==> src/rtl/modmul_pkg.sv <==
`default_nettype none
// modmul_pkg: state encoding, bus width and reference moduli for the reduction initiator.
// Revision 1.0
package modmul_pkg;

  localparam int DATA_LENGTH = 64;

  typedef enum logic [2:0] {
    IDLE  = 3'd0,
    MUL   = 3'd1,
    ISSUE = 3'd2,
    WAIT  = 3'd3,
    OUT   = 3'd4
  } state_t;

  localparam logic [DATA_LENGTH-1:0] KYBER_Q     = 64'd3329;
  localparam logic [DATA_LENGTH-1:0] DILITHIUM_Q = 64'd8380417;
  localparam logic [DATA_LENGTH-1:0] FERMAT_F4   = 64'd65537;
  localparam logic [DATA_LENGTH-1:0] MERSENNE_31 = 64'd2147483647;

endpackage
`default_nettype wire

==> src/rtl/serial_shiftadd_mul.sv <==
`default_nettype none
// serial_shiftadd_mul: radix-2 shift-add multiplier, one multiplier bit per step.
// Revision 1.0
module serial_shiftadd_mul
  import modmul_pkg::*;
#(
  parameter int OPERAND_LENGTH = 32
) (
  input  logic                          clk,
  input  logic                          rst,
  input  logic                          load,
  input  logic                          step,
  input  logic [OPERAND_LENGTH-1:0]     a,
  input  logic [OPERAND_LENGTH-1:0]     b,
  output logic [2*OPERAND_LENGTH-1:0]   acc,
  output logic                          done
);

  localparam int CW = $clog2(OPERAND_LENGTH) + 1;

  logic [2*OPERAND_LENGTH-1:0] mcand;
  logic [OPERAND_LENGTH-1:0]   mult;
  logic [CW-1:0]               count;

  // done fires together with the final step so the FSM leaves MUL on schedule
  assign done = step && (count == CW'(OPERAND_LENGTH - 1));

  always_ff @(posedge clk or posedge rst) begin
    if (rst) begin
      acc   <= '0;
      mcand <= '0;
      mult  <= '0;
      count <= '0;
    end else if (load) begin
      acc   <= '0;
      mcand <= (2*OPERAND_LENGTH)'(a);
      mult  <= b;
      count <= '0;
    end else if (step) begin
      if (mult[0]) begin
        acc <= acc + mcand;
      end
      mcand <= mcand << 1;
      mult  <= mult >> 1;
      count <= count + CW'(1);
    end
  end

endmodule
`default_nettype wire

==> src/rtl/modmul_reduce_initiator.sv <==
`default_nettype none
// modmul_reduce_initiator: multiplies a*b serially, hands the product to a reducer, returns a*b mod m.
// Optional watchdog in WAIT enabled by MODMUL_TIMEOUT_EN (adds parameter TIMEOUT_CYCLES). Revision 1.0
module modmul_reduce_initiator
  import modmul_pkg::*;
#(
  parameter int DATA_LENGTH    = modmul_pkg::DATA_LENGTH,
  parameter int OPERAND_LENGTH = 32
`ifdef MODMUL_TIMEOUT_EN
  ,
  parameter int TIMEOUT_CYCLES = 64
`endif
) (
  input  logic                      clk_i,
  input  logic                      rst_i,
  input  logic                      in_valid_i,
  output logic                      in_ready_o,
  input  logic [OPERAND_LENGTH-1:0] a_i,
  input  logic [OPERAND_LENGTH-1:0] b_i,
  input  logic [DATA_LENGTH-1:0]    m_i,
  output logic                      red_start_o,
  output logic [DATA_LENGTH-1:0]    red_x_o,
  output logic [DATA_LENGTH-1:0]    red_m_o,
  output logic [DATA_LENGTH-1:0]    red_m_bl_o,
  input  logic [DATA_LENGTH-1:0]    red_result_i,
  input  logic                      red_valid_i,
  output logic                      out_valid_o,
  input  logic                      out_ready_i,
  output logic [DATA_LENGTH-1:0]    result_o,
  output logic                      error_o
);

  state_t state_q, state_d;

  logic [DATA_LENGTH-1:0]      m_q;
  logic [DATA_LENGTH-1:0]      m_bl_q;
  logic [DATA_LENGTH-1:0]      m_bl_d;
  logic [DATA_LENGTH-1:0]      result_q;
  logic                        error_q;
  logic                        mul_load;
  logic                        mul_step;
  logic                        mul_done;
  logic [2*OPERAND_LENGTH-1:0] acc;
  logic                        m_bad;
  logic                        timeout_hit;

  assign m_bad = m_i < DATA_LENGTH'(2);

  serial_shiftadd_mul #(
    .OPERAND_LENGTH(OPERAND_LENGTH)
  ) u_mul (
    .clk  (clk_i),
    .rst  (rst_i),
    .load (mul_load),
    .step (mul_step),
    .a    (a_i),
    .b    (b_i),
    .acc  (acc),
    .done (mul_done)
  );

`ifdef MODMUL_TIMEOUT_EN
  localparam int TW = $clog2(TIMEOUT_CYCLES + 1);
  logic [TW-1:0] wait_cnt;

  always_ff @(posedge clk_i or posedge rst_i) begin
    if (rst_i) begin
      wait_cnt <= '0;
    end else if (state_q == WAIT) begin
      wait_cnt <= wait_cnt + TW'(1);
    end else begin
      wait_cnt <= '0;
    end
  end

  assign timeout_hit = (state_q == WAIT) && (wait_cnt == TW'(TIMEOUT_CYCLES - 1));
`else
  assign timeout_hit = 1'b0;
`endif

  // Priority encoder: position of the highest set bit of the latched modulus, plus one
  always_comb begin
    m_bl_d = '0;
    for (int i = 0; i < DATA_LENGTH; i++) begin
      if (m_q[i]) begin
        m_bl_d = DATA_LENGTH'(i + 1);
      end
    end
  end

  always_ff @(posedge clk_i or posedge rst_i) begin
    if (rst_i) begin
      state_q <= IDLE;
    end else begin
      state_q <= state_d;
    end
  end

  always_comb begin
    state_d  = state_q;
    mul_load = 1'b0;
    mul_step = 1'b0;
    case (state_q)
      IDLE: begin
        if (in_valid_i) begin
          mul_load = 1'b1;
          state_d  = m_bad ? OUT : MUL;
        end
      end
      MUL: begin
        mul_step = 1'b1;
        if (mul_done) begin
          state_d = ISSUE;
        end
      end
      ISSUE: state_d = WAIT;
      WAIT: begin
        if (red_valid_i || timeout_hit) begin
          state_d = OUT;
        end
      end
      OUT: begin
        if (out_ready_i) begin
          state_d = IDLE;
        end
      end
      default: state_d = IDLE;
    endcase
  end

  always_ff @(posedge clk_i or posedge rst_i) begin
    if (rst_i) begin
      m_q      <= '0;
      m_bl_q   <= '0;
      result_q <= '0;
      error_q  <= 1'b0;
    end else begin
      if (state_q == IDLE && in_valid_i) begin
        m_q <= m_i;
        if (m_bad) begin
          result_q <= '0;
          error_q  <= 1'b1;
        end
      end
      // Bit length is captured on the MUL->ISSUE edge so it is valid alongside red_start_o
      if (state_q == MUL && mul_done) begin
        m_bl_q <= m_bl_d;
      end
      if (state_q == WAIT) begin
        if (red_valid_i) begin
          result_q <= red_result_i;
          error_q  <= 1'b0;
        end else if (timeout_hit) begin
          result_q <= '0;
          error_q  <= 1'b1;
        end
      end
    end
  end

  assign in_ready_o  = (state_q == IDLE);
  assign red_start_o = (state_q == ISSUE);
  assign out_valid_o = (state_q == OUT);
  assign red_x_o     = DATA_LENGTH'(acc);
  assign red_m_o     = m_q;
  assign red_m_bl_o  = m_bl_q;
  assign result_o    = result_q;
  assign error_o     = error_q;

endmodule
`default_nettype wire

==> config.mk <==
export PLATFORM = asap7
export DESIGN_NAME = modmul_reduce_initiator
export DESIGN_NICKNAME = d
export VERILOG_FILES = /design/src/rtl/modmul_pkg.sv /design/src/rtl/serial_shiftadd_mul.sv /design/src/rtl/modmul_reduce_initiator.sv
export SDC_FILE = /design/constraint.sdc
export NUM_CORES = 1
export LEC_CHECK = 0
export BUFFER_PORTS_ARGS = -buffer_cell BUFx3_ASAP7_75t_R
export CAP_MARGIN = 20
export CORE_ASPECT_RATIO = 0.9
export CORE_MARGIN = 2
export CORE_UTILIZATION = 51
export CORNER = WC
export DETAILED_ROUTE_END_ITERATION = 8
export PLACE_DENSITY = 0.82
export SYNTH_ARGS = -nofsm -noshare
export SYNTH_HDL_FRONTEND = slang
export SYNTH_HIERARCHICAL = 1
export SYNTH_MINIMUM_KEEP_SIZE = 0
export SYNTH_SLANG_ARGS = --single-unit
==> constraint.sdc <==
# times in ps, capacitances in fF
create_clock -name clk_i -period 1120 [get_ports clk_i]
set_input_delay 56 -clock clk_i [delete_from_list [all_inputs] [get_ports clk_i]]
set_output_delay 56 -clock clk_i [all_outputs]
set_load 2 [all_outputs]
Yosys cells after proc, flatten, opt, wreduce, memory -nomap -nowiden
Cells that the tools add are included.

Register bits: 362. Output and inout port bits: 260. Word-level logic and storage cells: 119.

Add/subtract/negate cells: 2. Order comparisons: 1. Equality and inequality tests: 9. Multiplexer cells: 90. Reductions and logical operators: 8.

Operators by type and width (count): two-way mux 64 bit (72); adder 64 bit (1); less-than comparator 64 x 2 -> 1 bit (second input constant) (1); two-way mux 32 bit (2); two-way mux 3 bit (5); one-hot mux 3 bit (5 select lines) (1); two-way mux 6 bit (2); two-way mux 1 bit (8); adder 6 x 1 -> 6 bit (second input constant) (1); == test 3 x 2 -> 1 bit (second input constant) (2); == test 6 x 5 -> 1 bit (second input constant) (1); inequality test 2 bit (second input constant) (3); AND reduction 4 bit (1); nonzero test 2 bit (2); == test 3 x 1 -> 1 bit (second input constant) (1); == test 3 bit (second input constant) (1); logical AND 1 bit (3); zero test 3 bit (1); inequality test 2 x 1 -> 1 bit (second input constant) (1); AND reduction 2 bit (1).

Longest topological paths before layout
Gate-level depths: netlist of the first run.

Word-level depth: 64. Mapped depth: 14. Depth with buffers taken out: 12.

Modules after synthesis
Netlist of the first run, hierarchy kept.

By module, submodules not included: serial_shiftadd_mul (times used 1, cells each 1772, area each 223.818 um^2); modmul_reduce_initiator (times used 1, cells each 752, area each 103.562 um^2).

Least setup slack after synthesis of the first run
Ideal clock, no wire load.

Path type: reg2reg. From: register state_q[0]. To: register m_bl_q[1] (netlist: red_m_bl_o[1]). Library setup time: 33.8 ps. Arrival: 622.3 ps. Data required time: 1086.2 ps. Path slack: 463.9 ps. Stages on the path, launching flop included: 14. Buffers on the path: 1. Period minus slack after synthesis: 656.1 ps. Path through: DFFASRHQNx1 > INVx1 > AND3x1 > INVx1 > OR3x1 > OR2x2 > OR3x1 > NOR2x1 > AND2x2 > BUFx4f > NAND2x1 > AO21x1 > OAI21x1 > AO21x2.

Word-level cells in the longest chain between the ends: 4.

Ends and longest elaborated chain: from (decl) (RTL line modmul_reduce_initiator.sv:33) `state_t state_q, state_d;`; from (signal assigned) (RTL line modmul_reduce_initiator.sv:95) `state_q <= state_d;`; == test 3 x 1 -> 1 bit (RTL line modmul_reduce_initiator.sv:103) `case (state_q)`; two-way mux 1 bit (RTL line modmul_reduce_initiator.sv:103); named net mul_step (RTL line modmul_reduce_initiator.sv:41) `logic mul_step;`; logical AND 1 bit (RTL line serial_shiftadd_mul.sv:26) `assign done = step && (count == CW'(OPERAND_LENGTH - 1));`; named net mul_done (RTL line modmul_reduce_initiator.sv:42) `logic mul_done;`; logical AND 1 bit (RTL line modmul_reduce_initiator.sv:146) `if (state_q == MUL && mul_done) begin`; to (signal assigned) (RTL line modmul_reduce_initiator.sv:147) `m_bl_q <= m_bl_d;`; to (decl) (RTL line modmul_reduce_initiator.sv:36) `logic [DATA_LENGTH-1:0] m_bl_q;`.

The timed path passes the listed nets, and every way through them passes these cells. A chain may end at the register's enable or synchronous reset.

Worst setup path after layout of the first run
From: register state_q[1]. To: register m_bl_q[1] (netlist: red_m_bl_o[1]).

Same word-level chain as after synthesis.

==> results of run 1 <==
per-layer routing:
metal  up-vias  routed length (µm)
M7           -                   0
M6           0                   3
M5           2                 627
M4         448                1534
M3        2869                4789
M2       15570                3117
M1       10160                   -
worst paths after layout:
path | endpoint | slack [ps]
worst max-delay path | red_m_bl_o[1]$_DFFE_PP0P_ | 195
worst min-delay path | u_mul/mcand[24]$_DFFE_PP0P_ | 5
worst max register to register | red_m_bl_o[1]$_DFFE_PP0P_ | 195
worst min register to register | red_m_bl_o[5]$_DFFE_PP0P_ | 88
max in group asynchronous | u_mul/acc[46]$_DFFE_PP0P_ | 873
min in group asynchronous | result_o[29]$_DFF_PP0_ | 6
stage by stage:
step           worst slack (ps)    util  power [W]
3_3_place_gp              247.4  0.5798   0.001574
6_report                  195.0  0.6403   0.001847
5_1_grt                   164.5  0.6403   0.001904
2_1_floorplan             267.3       -   0.001415
3_5_place_dp              218.4  0.5798   0.001592
4_1_cts                   204.3  0.6399   0.001827
Yosys cell counts, types with 61 or more instances:
| master | number | share of area |
|---|---|---|
| INVx1 | 325 | 0.043 |
| DFFASRHQNx1 | 305 | 0.35 |
| BUFx2 | 261 | 0.058 |
| AO21x1 | 219 | 0.059 |
| NAND2x1 | 190 | 0.051 |
| OA211x2 | 127 | 0.045 |
| OA21x2 | 123 | 0.038 |
| AND2x2 | 122 | 0.033 |
| AND3x1 | 81 | 0.022 |
| AND4x1 | 79 | 0.025 |
| AO22x1 | 75 | 0.030 |
| XOR2x2 | 62 | 0.030 |
| NOR2x1 | 61 | 0.016 |
cells by family after synthesis:
kind of cell | after synthesis | synth area share
AOI/OAI and AO/OA | 785 | 0.2799
DFF | 305 | 0.3532
adders and majority gates | 35 | 0.01425
xor gates and xnor gates | 110 | 0.05393
buffers and inverters | 592 | 0.1034
and+or+nand+nor | 694 | 0.1950
other | 3 | 0.0004008
critical path, delay by kind of cell, from the launching register on:
kind                   cells  cell delay, ps
AND/OR/NAND/NOR            7             485
buffers and inverters      1             106
flip-flops                 1             192
AO/OA/AOI/OAI              3              90
repair_timing:
item                      in CTS  in global routing
hold endpoints to repair     314                  3
resized for setup              0                  0
hold buffers                 417                  3
state kept, by name, indices dropped and copies added (netlist names):
signal / flops
error_o: 1
red_m_bl_o: 7
red_m_o: 64
result_o: 64
state_q: 3
u_mul/acc: 64
u_mul/count: 6
u_mul/mcand: 64
u_mul/mult: 32
layout make-up:
type                       instances  area (µm²)
multi-input combinational       1624       177.8
clock inverter                     7      0.6707
clock buffer                      26       6.969
inverter                         325       14.43
tie                              362       15.83
fill                            3000       227.5
tap                              221       6.444
timing repair buffer             838       67.24
sequential                       305       115.6
placed cells by master (no fill, tap or decap), types with 4 or more instances in the layout:
| cell | n |
|---|---|
| AO221x1 | 19 |
| INVx1 | 320 |
| AND3x1 | 81 |
| NOR3x1 | 4 |
| NAND3x1 | 6 |
| AOI22x1 | 7 |
| TIELOx1 | 57 |
| AND2x2 | 122 |
| AO21x1 | 218 |
| XOR2x2 | 62 |
| OA22x2 | 6 |
| TIEHIx1 | 305 |
| OR4x1 | 27 |
| OR2x2 | 50 |
| DFFASRHQNx1 | 305 |
| BUFx2 | 428 |
| AO22x1 | 75 |
| NAND2x1 | 190 |
| BUFx8 | 7 |
| OAI22x1 | 14 |
| AO211x2 | 7 |
| AOI211x1 | 37 |
| BUFx16f | 16 |
| INVx4 | 6 |
| AND4x1 | 79 |
| AO31x2 | 9 |
| OA21x2 | 123 |
| OAI21x1 | 58 |
| AO32x1 | 10 |
| NOR2x1 | 61 |
| AND5x1 | 15 |
| XNOR2x2 | 47 |
| BUFx3 | 406 |
| OR3x1 | 45 |
| OA211x2 | 127 |
| AOI21x1 | 51 |
| MAJx2 | 34 |
| OR5x1 | 13 |
| AOI221x1 | 11 |
power breakdown:
group          internal, W  switching, W
combinational     0.000556      0.000550
sequential        0.000383      0.000155
clock             0.000105     0.0000944
==> impl_results.md, run 1 <==
* Synth async-reset ratio at 1.000
* M4 Use GR at 0.04806
* Reg2Reg Depth at 11
* Synth Flop Type: DFFASRHQNx1
* Hold Slack at 5.335 ps
* Placer Congestion at 0.6615
* CTS buffer count at 19
* Crit-path max cell delay at ~190 ps
* H-tree depth at 1
* Share of post-route cells with drive strength above 1 at 0.4236
* Fin crit period at 925.0 ps
* Synth Instances at 2524
* Clk pin slew, worst setup/hold paths at ~25 ps
* Final instance area at 405.0 µm²
* HPWL after detailed placement at approximately 7.3 mm
* Critical path endpoint category: flop
* Area grow syn2layout at 23.71%
* Antenna viol nets, final at 0
* M2 GRT Util at 0.2954
* CTS Buffer Depth at 3
* Antenna cells at 0
* CTS tree: built
* Remaining DRCs at 0
* Startpoint types: flop
* Worst slew pin tran at 302.2 ps
* Core ar. at roughly 630 µm²
* Critical Path Most Common Cell: OR3x1
* Post-CTS Setup Inserts at 0
* FP Rows at 88
* Vias in the first global route at 26120
* Min-delay src: a_i[24]
* Leakage at 4248 nW
* Max frequency at 1081 MHz
* Final worst path period share at 0.8259
* CP max-delay cell: DFFASRHQNx1
* Reg2Reg Launch Point: state_q[1]$_DFFE_PP0P_
* Netlist Area Pre-Place at 327.4 µm²
* DR iter-0 viols at ~910
* Hold Path Depth at 4
* Root Driver: BUFx8
* Vias per cell at 7.835
* Grt ovf at 0
* Crit-path max FO at 36
* Placed Area at 366.7 µm²
* Final setup viols at 0
* Gr busiest metal: M2
* Sequential element share of the synthesized area at 0.3532
* Max cap viols at 0
* Drt pass-1 iters at 4
* Kind of critical path: flop to flop
* CP Data Required Time at 1214 ps
* Worst hold path class: primary input to flop
* WL/cell at 2.716 µm
* Starting Density at 0.5176
* First-pass GRT wire length at 14.94 mm
* CP Data Arrival Time at between 1000 and 1500 ps
* Nets at 3673
* Tot GR Track Use at 0.1345
* Die Area at 860.8 µm²
* Status: finished, final reports clean
* Worst setup startpoint: state_q[1]$_DFFE_PP0P_
* Largest net degree at the start of global routing at 78
* Maximum vdd ir drop at around 2 mV
* Io pins at 457
* Routed via count at between 20000 and 30000
* Clk sink count at 305
* PortBufs at 399
* Fin. Hold Viols at 0
* Grt M3 use at 0.2686
* WL final at 10.07 mm
* Max_slew headroom at 0.05549
* Chip Width at 30.71 µm
* Max Slew Vio Count at 0
* Worst skew pair latency at 131 ps
* Mean Syn Cell Area at around 0.13 µm²
* Post-synth cell types at 48
* RSZ-0062 raised after global routing: false
* Placed cells at between 3000 and 4000
* Final TNS setup at 0 ps
* Register bit total from synthesis at 305
* Fin Clk Skew at 12.78 ps
* Power Density at 4561 nW/µm²
* Chip Height at about 28 µm
* Final non-filler cell total at 3708
* CP Cell Sequence: AND3x1, INVx4, OR3x1, OR2x2, OR3x1, NOR2x1, AND2x2, NAND2x1, AO21x1, OAI21x1, AO21x2
* Ys Warns at 33
Note: power is estimated with default switching activity, not from simulation.
==> inputs of run 2 (changes only) <==
==> constraint.sdc (replaced) <==
# times in ps, capacitances in fF
create_clock -name clk_i -period 940 [get_ports clk_i]
set_input_delay 47 -clock clk_i [delete_from_list [all_inputs] [get_ports clk_i]]
set_output_delay 47 -clock clk_i [all_outputs]
set_load 2 [all_outputs]
==> run 2 against run 1 <==
  * Die area unchanged
  * Hold slack better by 2.1 ps
  * Non-clock buffer count up 154
  * Critical path depth up 1
  * Sequential power up 19%
  * Sequential share of layout area down 0.80 points
  * Wire length up 5.0%
  * Final cell count up 4.2%
  * Worst setup slack worse by 87 ps
  * Clock power up 26%
  * Maximum frequency up 11%
  * Count of clock-buffer cells in the layout up 2
  * Critical endpoint unchanged
  * Largest power group unchanged
  * Highest routed layer is now M7
==> impl_results.md, run 2 (synthesis results as in run 1) <==
* Status: finished, final reports clean (unchanged)
* Hold Slack at 7.466 ps (was 5.335 ps)
* Critical path endpoint category: flop (unchanged)
* Routed via count at 30090 (was 29050)
* Commonest non-fill, non-tap cells in the layout: BUFx2, BUFx3, INVx1 (unchanged)
* Tot GR Track Use at 0.1415 (was 0.1345)
* Placed cells at 3258 (was 3255)
* Reg-to-reg setup timing slack at 108 ps (was 195 ps)
* Final worst path period share at 0.8847 (was 0.8259)
* Largest net degree at the start of global routing at 74 (was 78)
* Startpoint types: flop (unchanged)
* Drt pass-1 iters at 4 (unchanged)
* WL M2 at 3.145 mm (was 3.117 mm)
* Filler cells at 2974 (was 3000)
* CP Data Arrival Time at 926 ps (was 1019 ps)
* Area grow syn2layout at 27.29% (was 23.71%)
* CP top delay family: simple AND/OR/NAND/NOR gates (unchanged)
* Critical Path Most Common Cell: OR3x1 (unchanged)
* DR iter-0 viols at 899 (was 914)
* CTS tree: built (unchanged)
* HPWL after detailed placement at 7.323 mm (was 7.333 mm)
* Root Driver: BUFx8 (unchanged)
* Worst r2r dst: red_m_bl_o[1]$_DFFE_PP0P_ (unchanged)
* Core ar. at 632.5 µm² (unchanged)
* Post-CTS resize count at 0 (unchanged)
* Worst skew pair latency at 133 ps (was 131 ps)
* Share of post-route cells with drive strength above 1 at 0.4483 (was 0.4236)
* Clk pin slew, worst setup/hold paths at 23 ps (was 25 ps)
* Min-delay src: m_i[43] (was a_i[24])
* Core Util, Final at 0.6588 (was 0.6403)
* Fin Clk Skew at 14.13 ps (was 12.78 ps)
* CP Cell Sequence: INVx1, AND3x1, INVx4, OR3x1, OR2x2, OR3x1, NOR2x1, AND2x2, NAND2x1, AO21x1, OAI21x1, AO21x2 (was AND3x1, INVx4, OR3x1, OR2x2, OR3x1, NOR2x1, AND2x2, NAND2x1, AO21x1, OAI21x1, AO21x2)
* Reg2Reg Depth at 12 (was 11)
* Grt ovf at 0 (unchanged)
* WL final at 10.58 mm (was 10.07 mm)
* Post-CTS Setup Inserts at 0 (unchanged)
* Buf/Inv on CP at 2 (was 1)
* CP Data Required Time at 1034 ps (was 1214 ps)
* Placer Congestion at 0.6601 (was 0.6615)
* FP Rows at 88 (unchanged)
* Io pins at 457 (unchanged)
* Crit-path max FO at 37 (was 36)
* Max cap viols at 0 (unchanged)
* Chip Height at 28.04 µm (unchanged)
* Vias per cell at 7.788 (was 7.835)
* Worst slew pin tran at 309.5 ps (was 302.2 ps)
* Hold buffer count at cts at 563 (was 417)
* CP max-delay cell: DFFASRHQNx1 (unchanged)
* Crit-path max cell delay at 121 ps (was 192 ps)
* Reg2Reg Launch Point: state_q[0]$_DFFE_PP0P_ (was state_q[1]$_DFFE_PP0P_)
* Clk sink count at 305 (unchanged)
* Starting Density at 0.5176 (unchanged)
* Fin crit period at 831.6 ps (was 925.0 ps)
* Die Area at 860.8 µm² (unchanged)
* Most common cell after layout, fill and taps aside: BUFx2 (unchanged)
* Max frequency at 1203 MHz (was 1081 MHz)
* Nets at 3828 (was 3673)
* Worst hold path class: primary input to flop (unchanged)
* Antenna cells at 0 (unchanged)
* H-tree depth at 1 (unchanged)
* Endpoint, Worst Hold: red_m_o[43]$_DFFE_PP0P_ (was u_mul/mcand[24]$_DFFE_PP0P_)
* Leakage at 4424 nW (was 4248 nW)
* M3 routed WL at 5.155 mm (was 4.789 mm)
* WL/cell at 2.737 µm (was 2.716 µm)
* Vias in the first global route at 27290 (was 26120)
* Power Density at 5497 nW/µm² (was 4561 nW/µm²)
* CTS Buffer Depth at 3 (unchanged)
* Final setup viols at 0 (unchanged)
* Maximum vdd ir drop at 2.447 mV (was 1.985 mV)
* Hold Path Depth at 4 (unchanged)
* Chip Width at 30.71 µm (unchanged)
* RSZ-0062 raised after global routing: false (unchanged)
* Routed length on M4 at 1.608 mm (was 1.534 mm)
* Final TNS setup at 0 ps (unchanged)
* First-pass GRT wire length at 15.68 mm (was 14.94 mm)
* Antenna viol nets, final at 0 (unchanged)
* Max_slew headroom at 0.03282 (was 0.05549)
* Max Slew Vio Count at 0 (unchanged)
* PortBufs at 399 (unchanged)
* Fin. Hold Viols at 0 (unchanged)
* Kind of critical path: flop to flop (unchanged)
* Final non-filler cell total at 3864 (was 3708)
* Remaining DRCs at 0 (unchanged)
* CTS buffer count at 20 (was 19)
-- run 2: cell types whose count changed in the layout (fill, tap and decap cells not counted), moves of 2 or more --
| cell | delta |
|---|---|
| BUFx16f | +2 |
| INVx4 | +2 |
| BUFx2 | +154 |
| BUFx6f | -2 |
-- run 2: final cells by class --
cell class | count | area (µm²) | area share
multi-input cells | 1624 | 177.8 | 0.4266
flip-flops and latches | 305 | 115.6 | 0.2774
repair buffers | 992 | 78.38 | 0.1881
tie cells | 362 | 15.83 | 0.03800
inverters | 325 | 14.43 | 0.03464
clock buffers | 28 | 7.611 | 0.01826
well taps | 221 | 6.444 | 0.01546
clock inverters | 7 | 0.6124 | 0.001469
-- run 2: worst reg2reg max path: cells and delay by family, from the launching register on --
kind                   cells  stage delay, ps
flip-flops                 1             121
AO/OA/AOI/OAI              3              92
buffers and inverters      2             142
AND/OR/NAND/NOR            7             442
-- run 2: worst max path at each step --
| stage | start | end | slack [ps] | cells past startpoint |
|---|---|---|---|---|
| floorplan | rst_i | u_mul/acc[0]$_DFFE_PP0P_ | 96 | 1 |
| global placement | state_q[0]$_DFFE_PP0P_ | red_m_bl_o[1]$_DFFE_PP0P_ | 149 | 12 |
| detailed placement | state_q[0]$_DFFE_PP0P_ | red_m_bl_o[1]$_DFFE_PP0P_ | 125 | 12 |
| CTS | state_q[0]$_DFFE_PP0P_ | red_m_bl_o[1]$_DFFE_PP0P_ | 115 | 12 |
| global route | state_q[0]$_DFFE_PP0P_ | red_m_bl_o[1]$_DFFE_PP0P_ | 80 | 12 |
| finish | state_q[0]$_DFFE_PP0P_ | red_m_bl_o[1]$_DFFE_PP0P_ | 108 | 12 |
-- run 2: routing by layer --
metal	part of all wire	global-route usage
M7	0.00047	0.0005787
M6	0	0.00007155
M5	0.062	0.04861
M4	0.15	0.05048
M3	0.49	0.2905
M2	0.30	0.3020
-- run 2: report_power, final --
group | switching, W | leakage [nW] | internal (W)
Combinational | 0.000679 | 3550 | 0.000716
Sequential | 0.000184 | 701 | 0.000456
Clock | 0.000116 | 173 | 0.000136
Total | 0.000978 | 4420 | 0.00131
-- run 2: per-stage QoR --
step | area (µm²) | worst slack, ps | total power (W)
after floorplan | 343.1 | 96.27 | 0.001686
after global placement | 366.9 | 148.9 | 0.001876
after detailed placement | 366.9 | 125.1 | 0.001896
after CTS | 416.1 | 115.3 | 0.002259
after global routing | 416.7 | 79.60 | 0.002364
final | 416.7 | 108.4 | 0.002291
==> inputs of run 3 (changes only) <==
==> constraint.sdc (replaced) <==
# times in ps, capacitances in fF
create_clock -name clk_i -period 1019 [get_ports clk_i]
set_input_delay 50.95 -clock clk_i [delete_from_list [all_inputs] [get_ports clk_i]]
set_output_delay 50.95 -clock clk_i [all_outputs]
set_load 2 [all_outputs]
==> run 3 against run 2 <==
  * Utilization is 0.65 points lower
  * Global-route usage is 0.48 points lower
  * First-iteration DRC count grew 0.67%
  * Clock power fell by 8%
  * Critical path depth down 4
  * Final area down 0.99%
  * Sequential power fell by 7.6%
  * Maximum frequency shrank 0.79%
  * Critical endpoint is now u_mul/mcand[7]$_DFFE_PP0P_
  * Die area is the same
  * Clock skew down 1.0 ps
  * Wire length fell by 2.4%
==> impl_results.md, run 3 (synthesis results as in run 1) <==
* Largest net degree at the start of global routing at 84 (was 74)
* Area grow syn2layout at 26.03% (was 27.29%)
* Commonest non-fill, non-tap cells in the layout: BUFx2, BUFx3, INVx1 (unchanged)
* Final TNS setup at 0 ps (unchanged)
* Reg-to-reg setup timing slack at 181 ps (was 108 ps)
* Pre-CTS setup slack at 234.7 ps (was 125.1 ps)
* First-pass GRT wire length at 15.21 mm (was 15.68 mm)
* Max Used Layer: M7 (unchanged)
* Hold Path Depth at 4 (unchanged)
* Max cap viols at 0 (unchanged)
* Worst setup startpoint: state_q[1]$_DFFE_PP0P_ (was state_q[0]$_DFFE_PP0P_)
* Placer Congestion at 0.6354 (was 0.6601)
* H-tree depth at 1 (unchanged)
* Grt ovf at 0 (unchanged)
* Post-route setup slack at 180.8 ps (was 108.4 ps)
* WL M2 at 3.103 mm (was 3.145 mm)
* Status: finished, final reports clean (unchanged)
* Tot GR Track Use at 0.1368 (was 0.1415)
* WL final at 10.32 mm (was 10.58 mm)
* Max Slew Vio Count at 0 (unchanged)
* PortBufs at 399 (unchanged)
* Vias per cell at 7.731 (was 7.788)
* CP Cell Sequence: AND3x1, BUFx5, BUFx5, BUFx2, NAND2x1, OA211x2, AO21x1, BUFx2 (was INVx1, AND3x1, INVx4, OR3x1, OR2x2, OR3x1, NOR2x1, AND2x2, NAND2x1, AO21x1, OAI21x1, AO21x2)
* Startpoint types: flop (unchanged)
* Max frequency at 1193 MHz (was 1203 MHz)
* Vias in the first global route at 26540 (was 27290)
* Endpoint, Worst Hold: red_m_o[13]$_DFFE_PP0P_ (was red_m_o[43]$_DFFE_PP0P_)
* Critical path endpoint category: flop (unchanged)
* Worst skew pair latency at 131 ps (was 133 ps)
* Placed cells at 3255 (was 3258)
* Fin crit period at 838.2 ps (was 831.6 ps)
* Fin. Hold Viols at 0 (unchanged)
* CP max-delay cell: DFFASRHQNx1 (unchanged)
* Chip Height at 28.04 µm (unchanged)
* Kind of critical path: flop to flop (unchanged)
* HPWL after detailed placement at 7.275 mm (was 7.323 mm)
* Final non-filler cell total at 3802 (was 3864)
* Drt pass-1 iters at 4 (unchanged)
* Remaining DRCs at 0 (unchanged)
* WL/cell at 2.714 µm (was 2.737 µm)
* Reg2Reg Depth at 8 (was 12)
* DR iter-0 viols at 905 (was 899)
* Routed length on M4 at 1.572 mm (was 1.608 mm)
* CTS tree: built (unchanged)
* Antenna viol nets, final at 0 (unchanged)
* RSZ-0062 raised after global routing: false (unchanged)
* Min-delay src: m_i[13] (was m_i[43])
* Reg2Reg Launch Point: state_q[1]$_DFFE_PP0P_ (was state_q[0]$_DFFE_PP0P_)
* Max_slew headroom at 0.05516 (was 0.03282)
* CTS Buffer Depth at 3 (unchanged)
* Share of post-route cells with drive strength above 1 at 0.4387 (was 0.4483)
* Power Density at 5033 nW/µm² (was 5497 nW/µm²)
* Die Area at 860.8 µm² (unchanged)
* Clk pin slew, worst setup/hold paths at 26 ps (was 23 ps)
* Worst r2r dst: u_mul/mcand[7]$_DFFE_PP0P_ (was red_m_bl_o[1]$_DFFE_PP0P_)
* Core ar. at 632.5 µm² (unchanged)
* Antenna cells at 0 (unchanged)
* Io pins at 457 (unchanged)
* Most common cell after layout, fill and taps aside: BUFx2 (unchanged)
* Chip Width at 30.71 µm (unchanged)
* Crit-path max FO at 59 (was 37)
* Final setup viols at 0 (unchanged)
* Final worst path period share at 0.8226 (was 0.8847)
* Starting Density at 0.5176 (unchanged)
* Worst slew pin tran at 302.3 ps (was 309.5 ps)
* CTS buffer count at 20 (unchanged)
* CP Data Required Time at 1140 ps (was 1034 ps)
* Root Driver: BUFx8 (unchanged)
* Nets at 3765 (was 3828)
* Maximum vdd ir drop at 1.958 mV (was 2.447 mV)
* Clk sink count at 305 (unchanged)
* Crit-path max cell delay at 191 ps (was 121 ps)
* Worst hold path class: primary input to flop (unchanged)
* Routed via count at 29390 (was 30090)
* Fin Clk Skew at 13.08 ps (was 14.13 ps)
* CP Data Arrival Time at 959 ps (was 926 ps)
* FP Rows at 88 (unchanged)
* M3 routed WL at 5.027 mm (was 5.155 mm)
* Leakage at 4368 nW (was 4424 nW)
run 3: final cells by class:
class | count | area [µm²]
tie | 362 | 15.83
multi-input combinational | 1624 | 177.8
tap | 221 | 6.444
timing repair buffer | 929 | 74.01
fill | 2970 | 219.9
sequential | 305 | 115.6
inverter | 325 | 14.43
clock buffer | 32 | 7.873
clock inverter | 4 | 0.5978
run 3: critical path: cells and delay by family, from the launching register on:
| kind | cells | cell delay [ps] |
|---|---|---|
| DFF | 1 | 191 |
| and+or+nand+nor | 2 | 121 |
| AOI/OAI and AO/OA | 2 | 98 |
| buffers and inverters | 4 | 384 |
run 3: layer usage:
| metal | GRT usage | vias to the layer above |
|---|---|---|
| M7 | 0.0007716 | - |
| M6 | 0.0001431 | 2 |
| M5 | 0.04720 | 6 |
| M4 | 0.04869 | 433 |
| M3 | 0.2761 | 2774 |
| M2 | 0.2974 | 15830 |
| M1 | - | 10350 |
run 3: worst max-delay path by stage:
stage / end / slack, ps / depth (start not counted)
after floorplan: u_mul/acc[0]$_DFFE_PP0P_ / 171 / 1
after global placement: u_mul/mcand[11]$_DFFE_PP0P_ / 239 / 7
after detailed placement: u_mul/mcand[11]$_DFFE_PP0P_ / 235 / 7
after CTS: u_mul/mcand[7]$_DFFE_PP0P_ / 194 / 8
after global routing: u_mul/mcand[7]$_DFFE_PP0P_ / 157 / 8
final: u_mul/mcand[7]$_DFFE_PP0P_ / 181 / 8
run 3: what timing repair did:
| action | 4_1_cts | 5_1_grt |
|---|---|---|
| setup buffers | 0 | 0 |
| gates resized for setup | 0 | 0 |
| setup endpoints to repair | 0 | 0 |
| hold buffers | 502 | 9 |
| hold endpoints to repair | 291 | 9 |
run 3: power breakdown:
part,leakage (nW),internal [W],switching [W]
clock,172,0.000127,0.000106
sequential,701,0.000421,0.000170
combinational,3500,0.000636,0.000613
run 3: per-stage QoR:
step / hold slack [ps] / power, W / utilization / cell area, µm²
floorplan: 60.83 / 0.001555 / - / 343.1
global placement: 83.92 / 0.001731 / 0.5800 / 366.9
detailed placement: 84.26 / 0.001748 / 0.5800 / 366.9
CTS: 0.03293 / 0.002050 / 0.6513 / 411.9
global route: 0.04884 / 0.002141 / 0.6523 / 412.6
finish: 4.307 / 0.002076 / 0.6523 / 412.6
